[src/rtl/toy_fanout_q_if.sv]
// AGU-to-LSU fanout bus: request side, load/store drain handshakes and occupancy.
// slave is the fanout stage's view, master is the view of whatever drives it.
interface toy_fanout_q_if #(
  parameter int unsigned PLD_W    = 64,
  parameter int unsigned LD_DEPTH = 4,
  parameter int unsigned ST_DEPTH = 4
);
  localparam int unsigned LD_CW = $clog2(LD_DEPTH + 1);
  localparam int unsigned ST_CW = $clog2(ST_DEPTH + 1);

  logic             flush;
  logic             hazard_flag;
  logic             s_vld;
  logic             s_rdy;
  logic [PLD_W-1:0] s_pld;
  logic             m_load_vld;
  logic             m_load_rdy;
  logic [PLD_W-1:0] m_load_pld;
  logic             m_hazard_en;
  logic             m_store_vld;
  logic             m_store_rdy;
  logic [PLD_W-1:0] m_store_pld;
  logic [LD_CW-1:0] ld_cnt;
  logic [ST_CW-1:0] st_cnt;

  modport slave (
    input  flush, hazard_flag, s_vld, s_pld, m_load_rdy, m_store_rdy,
    output s_rdy, m_load_vld, m_load_pld, m_hazard_en,
           m_store_vld, m_store_pld, ld_cnt, st_cnt
  );

  modport master (
    output flush, hazard_flag, s_vld, s_pld, m_load_rdy, m_store_rdy,
    input  s_rdy, m_load_vld, m_load_pld, m_hazard_en,
           m_store_vld, m_store_pld, ld_cnt, st_cnt
  );
endinterface

[src/rtl/toy_fanout_q.sv]
// LSU fanout stage: steers AGU requests by opcode bit into a load queue or a
// store queue, each drained by its own valid/ready handshake.
module toy_fanout_q #(
  parameter int unsigned PLD_W    = 64,
  parameter int unsigned OPC_BIT  = 0,
  parameter int unsigned LD_DEPTH = 4,
  parameter int unsigned ST_DEPTH = 4
) (
  input logic           clk,
  input logic           rst_n,
  toy_fanout_q_if.slave bus
);
  localparam int unsigned LD_PW = $clog2(LD_DEPTH);
  localparam int unsigned ST_PW = $clog2(ST_DEPTH);
  localparam int unsigned LD_CW = $clog2(LD_DEPTH + 1);
  localparam int unsigned ST_CW = $clog2(ST_DEPTH + 1);

  logic [PLD_W-1:0] ld_mem [LD_DEPTH];
  logic [PLD_W-1:0] st_mem [ST_DEPTH];

  logic [LD_PW-1:0] ld_wp_q, ld_rp_q;
  logic [ST_PW-1:0] st_wp_q, st_rp_q;
  logic [LD_CW-1:0] ld_cnt_q;
  logic [ST_CW-1:0] st_cnt_q;

  logic is_st;
  logic ld_full, st_full;
  logic ld_vld, st_vld;
  logic accept;
  logic ld_push, st_push;
  logic ld_pop, st_pop;

  // Acceptance depends on the payload's opcode bit, so ready is combinational.
  always_comb begin
    is_st   = bus.s_pld[OPC_BIT];
    ld_full = (ld_cnt_q == LD_CW'(LD_DEPTH));
    st_full = (st_cnt_q == ST_CW'(ST_DEPTH));
    ld_vld  = (ld_cnt_q != '0);
    st_vld  = (st_cnt_q != '0);
    accept  = ~bus.hazard_flag & ~bus.flush & (is_st ? ~st_full : ~ld_full);
    ld_push = bus.s_vld & accept & ~is_st;
    st_push = bus.s_vld & accept & is_st;
    ld_pop  = ld_vld & bus.m_load_rdy;
    st_pop  = st_vld & bus.m_store_rdy;
  end

  assign bus.s_rdy       = accept;
  assign bus.m_load_vld  = ld_vld;
  assign bus.m_store_vld = st_vld;
  assign bus.m_load_pld  = ld_mem[ld_rp_q];
  assign bus.m_store_pld = st_mem[st_rp_q];
  assign bus.m_hazard_en = ld_pop;
  assign bus.ld_cnt      = ld_cnt_q;
  assign bus.st_cnt      = st_cnt_q;

  // Storage is deliberately left unreset; count gates every read.
  always_ff @(posedge clk) begin
    if (ld_push) ld_mem[ld_wp_q] <= bus.s_pld;
    if (st_push) st_mem[st_wp_q] <= bus.s_pld;
  end

  // Load queue pointers and occupancy; flush wins over push/pop.
  always_ff @(posedge clk or negedge rst_n) begin
    if (!rst_n) begin
      ld_wp_q  <= '0;
      ld_rp_q  <= '0;
      ld_cnt_q <= '0;
    end else if (bus.flush) begin
      ld_wp_q  <= '0;
      ld_rp_q  <= '0;
      ld_cnt_q <= '0;
    end else begin
      if (ld_push) ld_wp_q <= ld_wp_q + LD_PW'(1);
      if (ld_pop)  ld_rp_q <= ld_rp_q + LD_PW'(1);
      case ({ld_push, ld_pop})
        2'b10:   ld_cnt_q <= ld_cnt_q + LD_CW'(1);
        2'b01:   ld_cnt_q <= ld_cnt_q - LD_CW'(1);
        default: ld_cnt_q <= ld_cnt_q;
      endcase
    end
  end

  // Store queue pointers and occupancy; flush wins over push/pop.
  always_ff @(posedge clk or negedge rst_n) begin
    if (!rst_n) begin
      st_wp_q  <= '0;
      st_rp_q  <= '0;
      st_cnt_q <= '0;
    end else if (bus.flush) begin
      st_wp_q  <= '0;
      st_rp_q  <= '0;
      st_cnt_q <= '0;
    end else begin
      if (st_push) st_wp_q <= st_wp_q + ST_PW'(1);
      if (st_pop)  st_rp_q <= st_rp_q + ST_PW'(1);
      case ({st_push, st_pop})
        2'b10:   st_cnt_q <= st_cnt_q + ST_CW'(1);
        2'b01:   st_cnt_q <= st_cnt_q - ST_CW'(1);
        default: st_cnt_q <= st_cnt_q;
      endcase
    end
  end
endmodule

[src/flat_wrapper.sv]
// flat-port wrapper written by rule: the top's interface ports become plain ports
module toy_fanout_q_flat 
#(
  parameter int unsigned PLD_W    = 64,
  parameter int unsigned OPC_BIT  = 0,
  parameter int unsigned LD_DEPTH = 4,
  parameter int unsigned ST_DEPTH = 4
)
  (clk, rst_n, bus_flush, bus_hazard_flag, bus_s_vld, bus_s_pld, bus_m_load_rdy, bus_m_store_rdy, bus_s_rdy, bus_m_load_vld, bus_m_load_pld, bus_m_hazard_en, bus_m_store_vld, bus_m_store_pld, bus_ld_cnt, bus_st_cnt);
  toy_fanout_q_if #(.PLD_W(PLD_W), .LD_DEPTH(LD_DEPTH), .ST_DEPTH(ST_DEPTH)) bus_i ();
  input logic clk;
  input logic rst_n;
  input wire logic [$bits(bus_i.flush)-1:0] bus_flush;
  input wire logic [$bits(bus_i.hazard_flag)-1:0] bus_hazard_flag;
  input wire logic [$bits(bus_i.s_vld)-1:0] bus_s_vld;
  input wire logic [$bits(bus_i.s_pld)-1:0] bus_s_pld;
  input wire logic [$bits(bus_i.m_load_rdy)-1:0] bus_m_load_rdy;
  input wire logic [$bits(bus_i.m_store_rdy)-1:0] bus_m_store_rdy;
  output wire logic [$bits(bus_i.s_rdy)-1:0] bus_s_rdy;
  output wire logic [$bits(bus_i.m_load_vld)-1:0] bus_m_load_vld;
  output wire logic [$bits(bus_i.m_load_pld)-1:0] bus_m_load_pld;
  output wire logic [$bits(bus_i.m_hazard_en)-1:0] bus_m_hazard_en;
  output wire logic [$bits(bus_i.m_store_vld)-1:0] bus_m_store_vld;
  output wire logic [$bits(bus_i.m_store_pld)-1:0] bus_m_store_pld;
  output wire logic [$bits(bus_i.ld_cnt)-1:0] bus_ld_cnt;
  output wire logic [$bits(bus_i.st_cnt)-1:0] bus_st_cnt;
  assign bus_i.flush = bus_flush;
  assign bus_i.hazard_flag = bus_hazard_flag;
  assign bus_i.s_vld = bus_s_vld;
  assign bus_i.s_pld = bus_s_pld;
  assign bus_i.m_load_rdy = bus_m_load_rdy;
  assign bus_i.m_store_rdy = bus_m_store_rdy;
  assign bus_s_rdy = bus_i.s_rdy;
  assign bus_m_load_vld = bus_i.m_load_vld;
  assign bus_m_load_pld = bus_i.m_load_pld;
  assign bus_m_hazard_en = bus_i.m_hazard_en;
  assign bus_m_store_vld = bus_i.m_store_vld;
  assign bus_m_store_pld = bus_i.m_store_pld;
  assign bus_ld_cnt = bus_i.ld_cnt;
  assign bus_st_cnt = bus_i.st_cnt;
  toy_fanout_q #(.PLD_W(PLD_W), .OPC_BIT(OPC_BIT), .LD_DEPTH(LD_DEPTH), .ST_DEPTH(ST_DEPTH)) u_core (.clk(clk), .rst_n(rst_n), .bus(bus_i));
endmodule
[config.mk]
export PLATFORM = asap7
export DESIGN_NAME = toy_fanout_q_flat
export DESIGN_NICKNAME = d
export VERILOG_FILES = /design/src/rtl/toy_fanout_q_if.sv /design/src/rtl/toy_fanout_q.sv /design/src/flat_wrapper.sv
export SDC_FILE = /design/constraint.sdc
export NUM_CORES = 1
export LEC_CHECK = 0
export BUFFER_PORTS_ARGS = -buffer_cell BUFx4_ASAP7_75t_R
export CORE_MARGIN = 1.5
export CORE_UTILIZATION = 40
export CORNER = TC
export DETAILED_ROUTE_END_ITERATION = 12
export PLACE_DENSITY = 0.64
export SYNTH_ARGS = -nofsm -noshare
export SYNTH_HDL_FRONTEND = slang
export SYNTH_SLANG_ARGS = --single-unit
[constraint.sdc]
# times in ps, capacitances in fF
create_clock -name clk -period 250 [get_ports clk]
set_input_delay 12.5 -clock clk [delete_from_list [all_inputs] [get_ports clk]]
set_output_delay 12.5 -clock clk [all_outputs]
set_load 1 [all_outputs]
[asap7_excerpts/config.mk]
# Excerpt of asap7/config.mk
# The design's config.mk overrides what is set with ?=.
export DONT_USE_CELLS          = *x1p*_ASAP7* *xp*_ASAP7*
export DONT_USE_CELLS          += SDF* ICG*
export IO_PLACER_H             ?= M4
export IO_PLACER_V             ?= M5
export PLACE_DENSITY ?= 0.60
export MIN_ROUTING_LAYER       ?= M2
export MIN_CLK_ROUTING_LAYER   ?= M4
export MAX_ROUTING_LAYER       ?= M7
[asap7_excerpts/tech.lef]
# Excerpt of asap7/lef/asap7_tech_1x_201209.lef
LAYER M2
  TYPE ROUTING ;
  DIRECTION HORIZONTAL ;
  WIDTH 0.018 ;
  PITCH 0.045 0.036 ;
END M2
LAYER M3
  TYPE ROUTING ;
  DIRECTION VERTICAL ;
  PITCH 0.036 ;
  WIDTH 0.018 ;
END M3
LAYER M4
  TYPE ROUTING ;
  DIRECTION HORIZONTAL ;
  PITCH 0.048 ;
  WIDTH 0.024 ;
END M4
LAYER M5
  TYPE ROUTING ;
  DIRECTION VERTICAL ;
  PITCH 0.048 ;
  WIDTH 0.024 ;
END M5
LAYER M6
  TYPE ROUTING ;
  DIRECTION HORIZONTAL ;
  PITCH 0.064 ;
  WIDTH 0.032 ;
END M6
LAYER M7
  TYPE ROUTING ;
  DIRECTION VERTICAL ;
  PITCH 0.064 ;
  WIDTH 0.032 ;
  TYPE ROUTING ;
  DIRECTION VERTICAL ;
END M7
# Excerpt of asap7/lef/asap7sc7p5t_28_R_1x_220121a.lef
SITE asap7sc7p5t
  CLASS CORE ;
  SIZE 0.054 BY 0.270 ;
END asap7sc7p5t
[asap7_excerpts/setRC.tcl]
# Excerpt of asap7/setRC.tcl
# kohm/um and fF/um, for estimates until the routed wires are extracted.
set_layer_rc -layer M2 -resistance 4.62311E-02 -capacitance 1.84542E-01
set_layer_rc -layer M3 -resistance 3.63251E-02 -capacitance 1.53955E-01
set_layer_rc -layer M4 -resistance 2.03083E-02 -capacitance 1.89434E-01
set_layer_rc -layer M5 -resistance 1.93005E-02 -capacitance 1.71593E-01
set_layer_rc -layer M6 -resistance 1.18619E-02 -capacitance 1.76146E-01
set_layer_rc -layer M7 -resistance 1.25311E-02 -capacitance 1.47030E-01
set_wire_rc -signal -resistance 3.23151E-02 -capacitance 1.73323E-01
set_wire_rc -clock -resistance 5.13971E-02 -capacitance 1.44549E-01
[asap7_excerpts/cells.lib]
/* An excerpt, not the whole library; the values are those that the flow read. Cells: for some kinds
   of gate, the type with the most total area after synthesis. Some cells of the worst setup path
   after synthesis are included. Delay tables are given for some arcs of that path, cut to the rows
   and columns near its slews and loads. Further tables are examples, with their first few index
   points only. Units and nominal conditions, the same in each file, are given once. Other cells,
   attributes and tables are omitted. */
/* asap7/lib/NLDM/asap7sc7p5t_AO_RVT_TT_nldm_211120.lib.gz */
library (asap7sc7p5t_AO_RVT_TT_nldm_211120) {
  delay_model : table_lookup;
  capacitive_load_unit (1,ff);
  leakage_power_unit : "1pW";
  time_unit : "1ps";
  voltage_unit : "1V";
  nom_temperature : 25;
  nom_voltage : 0.7;
  operating_conditions (PVT_0P7V_25C) {
    process : 1;
    temperature : 25;
    voltage : 0.7;
  }
  cell (AO21x1_ASAP7_75t_R) {
    area : 0.08748;
    leakage_power () {
      value : 121.333;
    }
    pin (Y) {
      direction : output;
      function : "(A1 * A2) + (B)";
    }
    pin (A1) {
      direction : input;
      capacitance : 0.556025;
    }
    pin (A2) {
      direction : input;
      capacitance : 0.57002;
    }
    pin (B) {
      direction : input;
      capacitance : 0.570737;
    }
  }
}
/* asap7/lib/NLDM/asap7sc7p5t_INVBUF_RVT_TT_nldm_220122.lib.gz */
library (asap7sc7p5t_INVBUF_RVT_TT_nldm_211120) {
  lu_table_template (delay_template_7x7_x1) {
    variable_1 : input_net_transition;
    variable_2 : total_output_net_capacitance;
  }
  cell (BUFx3_ASAP7_75t_R) {
    area : 0.08748;
    pin (Y) {
      direction : output;
      function : "A";
      timing () {
        related_pin : "A";
        timing_sense : positive_unate;
        timing_type : combinational;
        cell_fall (delay_template_7x7_x1) {
          index_1 ("10, 20");
          index_2 ("5.76, 11.52, 23.04");
          values ( \
            "24.3236, 30.9962, 43.6936", \
            "27.9728, 34.4761, 47.1618" \
          );
        }
      }
    }
    pin (A) {
      direction : input;
      capacitance : 0.62959;
    }
  }
  cell (INVx4_ASAP7_75t_R) {
    area : 0.08748;
    pin (Y) {
      direction : output;
      function : "!A";
      timing () {
        related_pin : "A";
        timing_sense : negative_unate;
        timing_type : combinational;
        cell_fall (delay_template_7x7_x1) {
          index_1 ("20, 40, 80");
          index_2 ("2.88, 5.76");
          values ( \
            "9.68742, 13.0611", \
            "12.6876, 17.405", \
            "16.5167, 23.0462" \
          );
        }
      }
    }
    pin (A) {
      direction : input;
      capacitance : 2.33645;
    }
  }
}
/* asap7/lib/NLDM/asap7sc7p5t_OA_RVT_TT_nldm_211120.lib.gz */
library (asap7sc7p5t_OA_RVT_TT_nldm_211120) {
  cell (OA211x2_ASAP7_75t_R) {
    area : 0.11664;
    leakage_power () {
      value : 158.446;
    }
    pin (Y) {
      direction : output;
      function : "(A1 * B * C) + (A2 * B * C)";
    }
    pin (A1) {
      direction : input;
      capacitance : 0.488092;
    }
    pin (A2) {
      direction : input;
      capacitance : 0.516908;
    }
    pin (B) {
      direction : input;
      capacitance : 0.393812;
    }
    pin (C) {
      direction : input;
      capacitance : 0.404454;
    }
  }
}
/* asap7/lib/NLDM/asap7sc7p5t_SEQ_RVT_TT_nldm_220123.lib */
library (asap7sc7p5t_SEQ_RVT_TT_nldm_220123) {
  lu_table_template (delay_template_7x7) {
    variable_1 : input_net_transition;
    variable_2 : total_output_net_capacitance;
  }
  power_lut_template (passive_power_template_7x1) {
    variable_1 : input_transition_time;
  }
  cell (DFFASRHQNx1_ASAP7_75t_R) {
    area : 0.37908;
    pin (QN) {
      direction : output;
      function : "IQN";
      timing () {
        related_pin : "CLK";
        timing_sense : non_unate;
        timing_type : rising_edge;
        cell_rise (delay_template_7x7) {
          index_1 ("5, 10");
          index_2 ("5.76, 11.52");
          values ( \
            "79.1087, 103.387", \
            "80.8384, 105.117" \
          );
        }
      }
    }
    pin (CLK) {
      direction : input;
      capacitance : 0.462899;
    }
    pin (D) {
      direction : input;
      capacitance : 0.561679;
    }
    pin (RESETN) {
      direction : input;
      capacitance : 0.73979;
    }
    pin (SETN) {
      direction : input;
      capacitance : 1.07945;
    }
    ff (IQN,IQNN) {
      clear : "!SETN";
      clocked_on : "CLK";
      next_state : "!D";
      preset : "!RESETN";
    }
  }
  cell (DFFHQNx1_ASAP7_75t_R) {
    area : 0.2916;
    leakage_power () {
      value : 229.737;
    }
    pin (QN) {
      direction : output;
      function : "IQN";
    }
    pin (CLK) {
      direction : input;
      capacitance : 0.474736;
      internal_power () {
        when : "(!D * !QN)";
        fall_power (passive_power_template_7x1) {
          index_1 ("5, 10");
          values ( \
            "0.573837, 0.570405" \
          );
        }
      }
    }
    pin (D) {
      direction : input;
      capacitance : 0.558822;
    }
    ff (IQN,IQNN) {
      clocked_on : "CLK";
      next_state : "!D";
    }
  }
}
/* asap7/lib/NLDM/asap7sc7p5t_SIMPLE_RVT_TT_nldm_211120.lib.gz */
library (asap7sc7p5t_SIMPLE_RVT_TT_nldm_211120) {
  lu_table_template (delay_template_7x7_x1) {
    variable_1 : input_net_transition;
    variable_2 : total_output_net_capacitance;
  }
  cell (NOR2x1_ASAP7_75t_R) {
    area : 0.08748;
    leakage_power () {
      value : 82.0628;
    }
    pin (Y) {
      direction : output;
      function : "(!A * !B)";
      timing () {
        related_pin : "B";
        timing_sense : negative_unate;
        timing_type : combinational;
        cell_rise (delay_template_7x7_x1) {
          index_1 ("20, 40, 80");
          index_2 ("0.72, 1.44, 2.88");
          values ( \
            "12.2779, 15.8252, 21.623", \
            "15.6756, 20.4139, 27.8606", \
            "19.9003, 26.358, 36.3008" \
          );
        }
      }
    }
    pin (A) {
      direction : input;
      capacitance : 1.00136;
    }
    pin (B) {
      direction : input;
      capacitance : 1.01718;
    }
  }
  cell (OR4x2_ASAP7_75t_R) {
    area : 0.11664;
    pin (Y) {
      direction : output;
      function : "(A) + (B) + (C) + (D)";
      timing () {
        related_pin : "B";
        timing_sense : positive_unate;
        timing_type : combinational;
        cell_fall (delay_template_7x7_x1) {
          index_1 ("10, 20, 40");
          index_2 ("1.44, 2.88, 5.76");
          values ( \
            "44.1778, 48.8869, 56.2745", \
            "46.3221, 51.0314, 58.4394", \
            "51.0508, 55.7372, 63.1759" \
          );
        }
      }
    }
    pin (A) {
      direction : input;
      capacitance : 0.594252;
    }
    pin (B) {
      direction : input;
      capacitance : 0.551577;
    }
    pin (C) {
      direction : input;
      capacitance : 0.548324;
    }
    pin (D) {
      direction : input;
      capacitance : 0.565738;
    }
  }
}
# Yosys cells after proc, flatten, opt, wreduce, memory -nomap -nowiden
# Memory sizes are Yosys's and may differ from the RTL's.
# Index checks and enable logic that the tools add are counted.
[op_classes] add_sub_neg=8 eq_ne=6 n_mux=17 n_bitwise=12 n_reduce_logical=8
[ops] cell="$mux W2" n=8
[ops] cell="$pmux W3 S2" n=2
[ops] cell="$reduce_bool A3 Y1" n=4
[ops] cell="$add A2 B1 Y2 const B" n=4
[ops] cell="$reduce_bool A2 Y1" n=4
[ops] cell="$and A1 B1 Y1" n=7
[ops] cell="$add A3 B1 Y3 const B" n=2
[ops] cell="$eq A3 B3 Y1 const B" n=2
[ops] cell="$mux W3" n=2
[ops] cell="$sub A3 B1 Y3 const B" n=2
[ops] cell="$mux W1" n=5
[ops] cell="$not A1 Y1" n=5
[ops] cell="$eq A2 B1 Y1 const B" n=2
[ops] cell="$eq A2 B2 Y1 const B" n=2
[word_totals] ff_bits=14 mem_bits_rw=512 inputBits=71 output_inout_bits=138 wordCells=59 memories=2
[mem_list] memory="u_core.ld_mem" words=4 word_bits=64 read_ports=1 rd_clocked_by_memory_dff=0 wr=1 line_no="toy_fanout_q.sv:18" source="logic [PLD_W-1:0] ld_mem [LD_DEPTH];"
[mem_list] memory="u_core.st_mem" words=4 word_bits=64 read_ports=1 rd_clocked_by_memory_dff=0 wr=1 line_no="toy_fanout_q.sv:19" source="logic [PLD_W-1:0] st_mem [ST_DEPTH];"

# Longest topological paths before layout
[depth] depth_word=9 mapped_depth=7 depth_no_buf=6

# Worst setup path after synthesis
# Ideal clock, no wire load.
[synth_timing] path_type="reg-to-reg" startpoint="register u_core.st_cnt_q[1], in the netlist u_core.bus.st_cnt[1]" endpoint="memory u_core.st_mem[0][37]" setup_ps=16.9 t_arrival_ps=251.7 t_required_ps=233.1 slack_ps=-18.7 stages_incl_launch_ff=8 period_less_slack_ps=268.7 path_cell_list="DFFASRHQNx1 -> INVx4 -> OR4x2 -> AND4x2 -> BUFx6f -> BUFx3 -> NOR2x1 -> AO21x2"
[synth_via] elab_chain_len=8
[synth_rtl] element="start, declared" line_no="toy_fanout_q.sv:24" source="logic [ST_CW-1:0] st_cnt_q;"
[synth_rtl] element="start signal, assigned" line_no="toy_fanout_q.sv:97" source="2'b10: st_cnt_q <= st_cnt_q + ST_CW'(1);"
[synth_rtl] element="start signal, assigned" line_no="toy_fanout_q.sv:98" source="2'b01: st_cnt_q <= st_cnt_q - ST_CW'(1);"
[synth_rtl] element="start signal, assigned" line_no="toy_fanout_q.sv:99" source="default: st_cnt_q <= st_cnt_q;"
[synth_rtl] element="$eq A3 B3 Y1" line_no="toy_fanout_q.sv:37" source="st_full = (st_cnt_q == ST_CW'(ST_DEPTH));"
[synth_rtl] element="$not A1 Y1" line_no="toy_fanout_q.sv:40" source="accept = ~bus.hazard_flag & ~bus.flush & (is_st ? ~st_full : ~ld_full);"
[synth_rtl] element="$mux W1" line_no="toy_fanout_q.sv:40"
[synth_rtl] element="$and A1 B1 Y1" line_no="toy_fanout_q.sv:40"
[synth_rtl] element="$and A1 B1 Y1 (2 in a row)" line_no="toy_fanout_q.sv:42" source="st_push = bus.s_vld & accept & is_st;"
[synth_rtl] element="$mux W1" line_no="toy_fanout_q.sv:59" source="if (st_push) st_mem[st_wp_q] <= bus.s_pld;"
[synth_rtl] element="$mux W1 (not written as such)" line_no="toy_fanout_q.sv:59"
[synth_rtl] element="end, declared" line_no="toy_fanout_q.sv:19"
# Every way passes these cells.

# Final worst setup path
[layout_timing] startpoint="register u_core.ld_rp_q[0]" endpoint="output bus_m_load_pld[52]"
[layout_via] elab_chain_len=1
[layout_rtl] element="start, declared" line_no="toy_fanout_q.sv:21" source="logic [LD_PW-1:0] ld_wp_q, ld_rp_q;"
[layout_rtl] element="start signal, assigned" line_no="toy_fanout_q.sv:74" source="if (ld_pop) ld_rp_q <= ld_rp_q + LD_PW'(1);"
[layout_rtl] element="$mem_v2 Z4 W64"
[layout_rtl] element="end, declared" line_no="flat_wrapper.sv:21" source="output wire logic [$bits(bus_i.m_load_pld)-1:0] bus_m_load_pld;"
# Every way passes these cells.

# Use of the excerpt's cells after synthesis
[synth_cells_by_type] cell="DFFHQNx1" n=512 area_um2=149.299
[synth_cells_by_type] cell="AO21x1" n=499 area_um2=43.653
[synth_cells_by_type] cell="NOR2x1" n=449 area_um2=39.279
[synth_cells_by_type] cell="OA211x2" n=131 area_um2=15.280
[synth_cells_by_type] cell="DFFASRHQNx1" n=14 area_um2=5.307
[synth_cells_by_type] cell="BUFx3" n=13 area_um2=1.137
[synth_cells_by_type] cell="OR4x2" n=2 area_um2=0.233
[synth_cells_by_type] cell="INVx4" n=2 area_um2=0.175
[synth_cells_by_type] cell="types not in the excerpt (25)" n=1046 area_um2=94.143
[synth_cells_by_type] cell="all cells" n=2668 area_um2=348.506

# Worst setup path after synthesis, arc by arc
# Ideal clock, no wire load.
[synth_launch] path_type="reg-to-reg" launch_clock_arrival_ps=0.0
[synth_path_arcs] cell="DFFASRHQNx1" pins="CLK->QN" edges="rise->rise" in_slew_ps=0.0 fanout=6 load_cap_fF=5.98 cell_delay_ps=78.3
[synth_path_arcs] cell="INVx4" pins="A->Y" edges="rise->fall" in_slew_ps=65.0 fanout=2 load_cap_fF=1.55 cell_delay_ps=12.4
[synth_path_arcs] cell="OR4x2" pins="B->Y" edges="fall->fall" in_slew_ps=14.7 fanout=7 load_cap_fF=4.11 cell_delay_ps=53.1
[synth_path_arcs] cell="AND4x2" pins="C->Y" edges="fall->fall" in_slew_ps=26.9 fanout=1 load_cap_fF=1.20 cell_delay_ps=25.1
[synth_path_arcs] cell="BUFx6f" pins="A->Y" edges="fall->fall" in_slew_ps=9.1 fanout=10 load_cap_fF=9.44 cell_delay_ps=22.0
[synth_path_arcs] cell="BUFx3" pins="A->Y" edges="fall->fall" in_slew_ps=15.4 fanout=10 load_cap_fF=10.15 cell_delay_ps=31.3
[synth_path_arcs] cell="NOR2x1" pins="B->Y" edges="fall->rise" in_slew_ps=27.0 fanout=1 load_cap_fF=0.57 cell_delay_ps=12.6
[synth_path_arcs] cell="AO21x2" pins="B->Y" edges="rise->rise" in_slew_ps=14.8 fanout=1 load_cap_fF=0.56 cell_delay_ps=17.0
[synth_path_end] t_arrival_ps=251.7 t_required_ps=233.1 slack_ps=-18.7

==> impl_metrics.tcl <==
set metrics [dict create \
    path_buf_inv 4 \
    core_area_um2 860 \
    routedWlPerCell_um 2.48 \
    arrival_ps 350 \
    ir_drop_mv 7.63 \
    cpPeakStageDelay_ps 68 \
    critical_path_depth 6 \
    drc_errors 0 \
    grt.m2_usage_pct 23.1 \
    p_sw_share_pct 26.1 \
    synth_cells 2668 \
    synthTopCellsByArea "DFFHQNx1 (43%), AO21x1 (13%), NOR2x1 (11%)" \
    grt_max_degree 67 \
    syn_to_final_growth_pct 26.0 \
    grt-busiest-layer "M2" \
    synth_seq_cells 526 \
    p_leak_nw 503 \
    cts_root_buf "BUFx8" \
    yosysSeqAreaShare_pct 44.4 \
    startpoint_type "flip-flop" \
    dpl-instance-area_um2 380 \
    slew_headroom_pct 49.9 \
    viasPerCell 7.17 \
    max_clock_freq_mhz 2760 \
    die_width_um 32.5 \
    cp_slowest_cell "DFFASRHQNx1" \
    pin_count 209 \
    dr.pass1.iters 4 \
    cts_tree "done" \
    start_util_pct 40.5 \
    finish.utilization_pct 51.1 \
    reg2regPathDepth 8 \
    worstPathRequired_ps 238 \
    drt-initial-drc-count 502 \
    critPathKind "flip-flop to primary output" \
    clock_power_share_pct 29.0 \
    slew_viol_final 0 \
    rows 108 \
    crit_fanout 16 \
    power_density_mw_per_mm2 15300 \
    grtUsagem3_pct 18.6 \
    grt.overflow.total 0 \
    htreeDepth 1 \
    hold_path.class "input port to flip-flop" \
    grt_usage_pct 9.24 \
    finalSetupTns_ps -31369 \
    rsz0062_at_grt "yes" \
    power.total_mw 6.71 \
    die_area_mm2 0.00106 \
    final_area_um2 439 \
    ys_types 33 \
    synth.most_common_cell "DFFHQNx1" \
    vias 25200 \
    die_height_um 32.5 \
    ctsLongestPathBuffers 3 \
    cts_made_buffers 29 \
    port_buffers 208 \
    finalCritPeriodShare_pct 145 \
    violations "negative setup slack" \
    netlist_area_um2 349 \
    pwr-share-seq_pct 46.9 \
    synth_commonest_cells "DFFHQNx1 (512), AO21x1 (499), NOR2x1 (449)" \
    pwr-share-comb_pct 24.1 \
    p_switching_mw 1.76 \
    yosysTopAreaCell "DFFHQNx1" \
    syn_avg_cell_area_um2 0.131 \
    use_m4_pct 1.70 \
    dp_cells 3118 \
    cts_sinks 526 \
    critPathCaptureType "primary output" \
    detail-route-antenna-nets 0 \
    worstSkewPairLatency_ps 102 \
    holdPathStages 5 \
    final_nets 3295 \
    grt_pass1_wl_mm 12.8 \
    setup_viol 653 \
    grt_pass1_vias 23200 \
    crit_family "buffers and inverters" \
    wirelength_mm 8.72 \
    ys_warn_count 1 \
    worst_slack_ps -112 \
    layout.cells.non_filler 3516 \
    drv_cap 0 \
    r2r_setup_slack_ps -54 \
    timing.hold.ws_ps 4.04 \
    fillers 4026 \
    worst_pin_slew_ps 160 \
    synthArstFlopShare_pct 2.66 \
    synth_flop_cell "DFFHQNx1" \
    status "finished with violations" \
    hold_violations 0 \
    finClkSkew_ps 11.7 \
    finalCriticalPeriod_ps 362 \
    drive_above_1_share_pct 45.0 \
    cts.clk_slew.worst_paths_ps 18 \
    antennaDiodeCount 0 \
    p_int_mw 4.96 \
    cp_cell_sequence "BUFx10, INVx11, BUFx12f, OAI21x1, AO21x1, BUFx4" \
    place_hpwl_mm 5.41 \
    place_ws_ps -42.0 \
    synth_top_area_share_pct 42.8 \
    place_congestion 0.561 \
]
metal layers:
metal	vias to the layer above	routed length, µm
M7	-	0
M6	0	0
M5	2	166
M4	173	726
M3	1271	4130
M2	14000	3700
M1	9783	-
timing repair:
action                                  CTS  global route
endpoints found under the setup margin  653           655
cloned                                   34            27
endpoints found under the hold margin   532             0
pin swaps                                32            45
gates resized for setup                 269           156
hold buffers                            245             0
setup buffers                            26            14
layout by cell type, fill, tap and decap left out, types with 65 or more instances in the layout:
cell type and instances:
OR2x2 70, AO21x1 486, NAND2x1 101, NOR2x1 364
BUFx2 253, OAI21x1 65, AO21x2 218, BUFx3 66
AND2x2 86, OA211x2 131, INVx1 208, BUFx4f 121
NOR2x2 86, DFFHQNx1 512, BUFx12f 72, BUFx6f 93
BUFx4 108
cell type report:
cell class,instances,area (µm²),area share [%]
Tap cell,271,7.90,1.80
Clock inverter,5,0.598,0.136
Clock buffer,47,12.3,2.80
Multi-Input combinational cell,1727,171,38.9
Inverter,216,9.80,2.23
Timing Repair Buffer,710,82.6,18.8
Tie cell,14,0.612,0.139
Sequential cell,526,155,35.2
path summary, 6_finish.rpt:
check                                     start                   end
max                           u_core.ld_rp_q[0]    bus_m_load_pld[52]
min reg2reg                 u_core.ld_mem[1][0]   u_core.ld_mem[1][0]
min in group asynchronous                 rst_n  u_core.bus.ld_cnt[1]
min                               bus_s_pld[44]  u_core.ld_mem[0][44]
max in group asynchronous                 rst_n  u_core.bus.st_cnt[2]
max reg2reg                u_core.bus.ld_cnt[0]  u_core.ld_mem[1][21]
worst min-delay path, delay by kind of cell:
| family | cells | cell delay, ps |
|---|---|---|
| buffers and inverters | 4 | 83 |
| AO/OA/AOI/OAI | 1 | 25 |
kinds of logic (layout without fill, tap and decap cells):
group	count (synthesis)	in the layout	synth area share, %
AOI/OAI and AO/OA	906	906	25.3
and+or+nand+nor	815	815	20.6
xor gates and xnor gates	6	6	0.276
buffers and inverters	414	978	9.43
DFF	526	526	44.4
other	1	14	0.0126
state kept, by name, summed over array words and instances (netlist names):
register           count
u_core.ld_mem        256
u_core.st_mem        256
u_core.bus.ld_cnt      3
u_core.bus.st_cnt      3
u_core.ld_rp_q         2
u_core.ld_wp_q         2
u_core.st_rp_q         2
u_core.st_wp_q         2
power groups by stage:
stage	combinational, mW	sequential, mW	clock, mW
global route	1.70	3.16	2.03
detailed placement	1.39	3.22	0
finish	1.62	3.15	1.95
CTS	1.58	3.14	1.96
floorplan	0.901	3.20	0
global placement	1.38	3.22	0
Power figures use the tool's default switching activity.
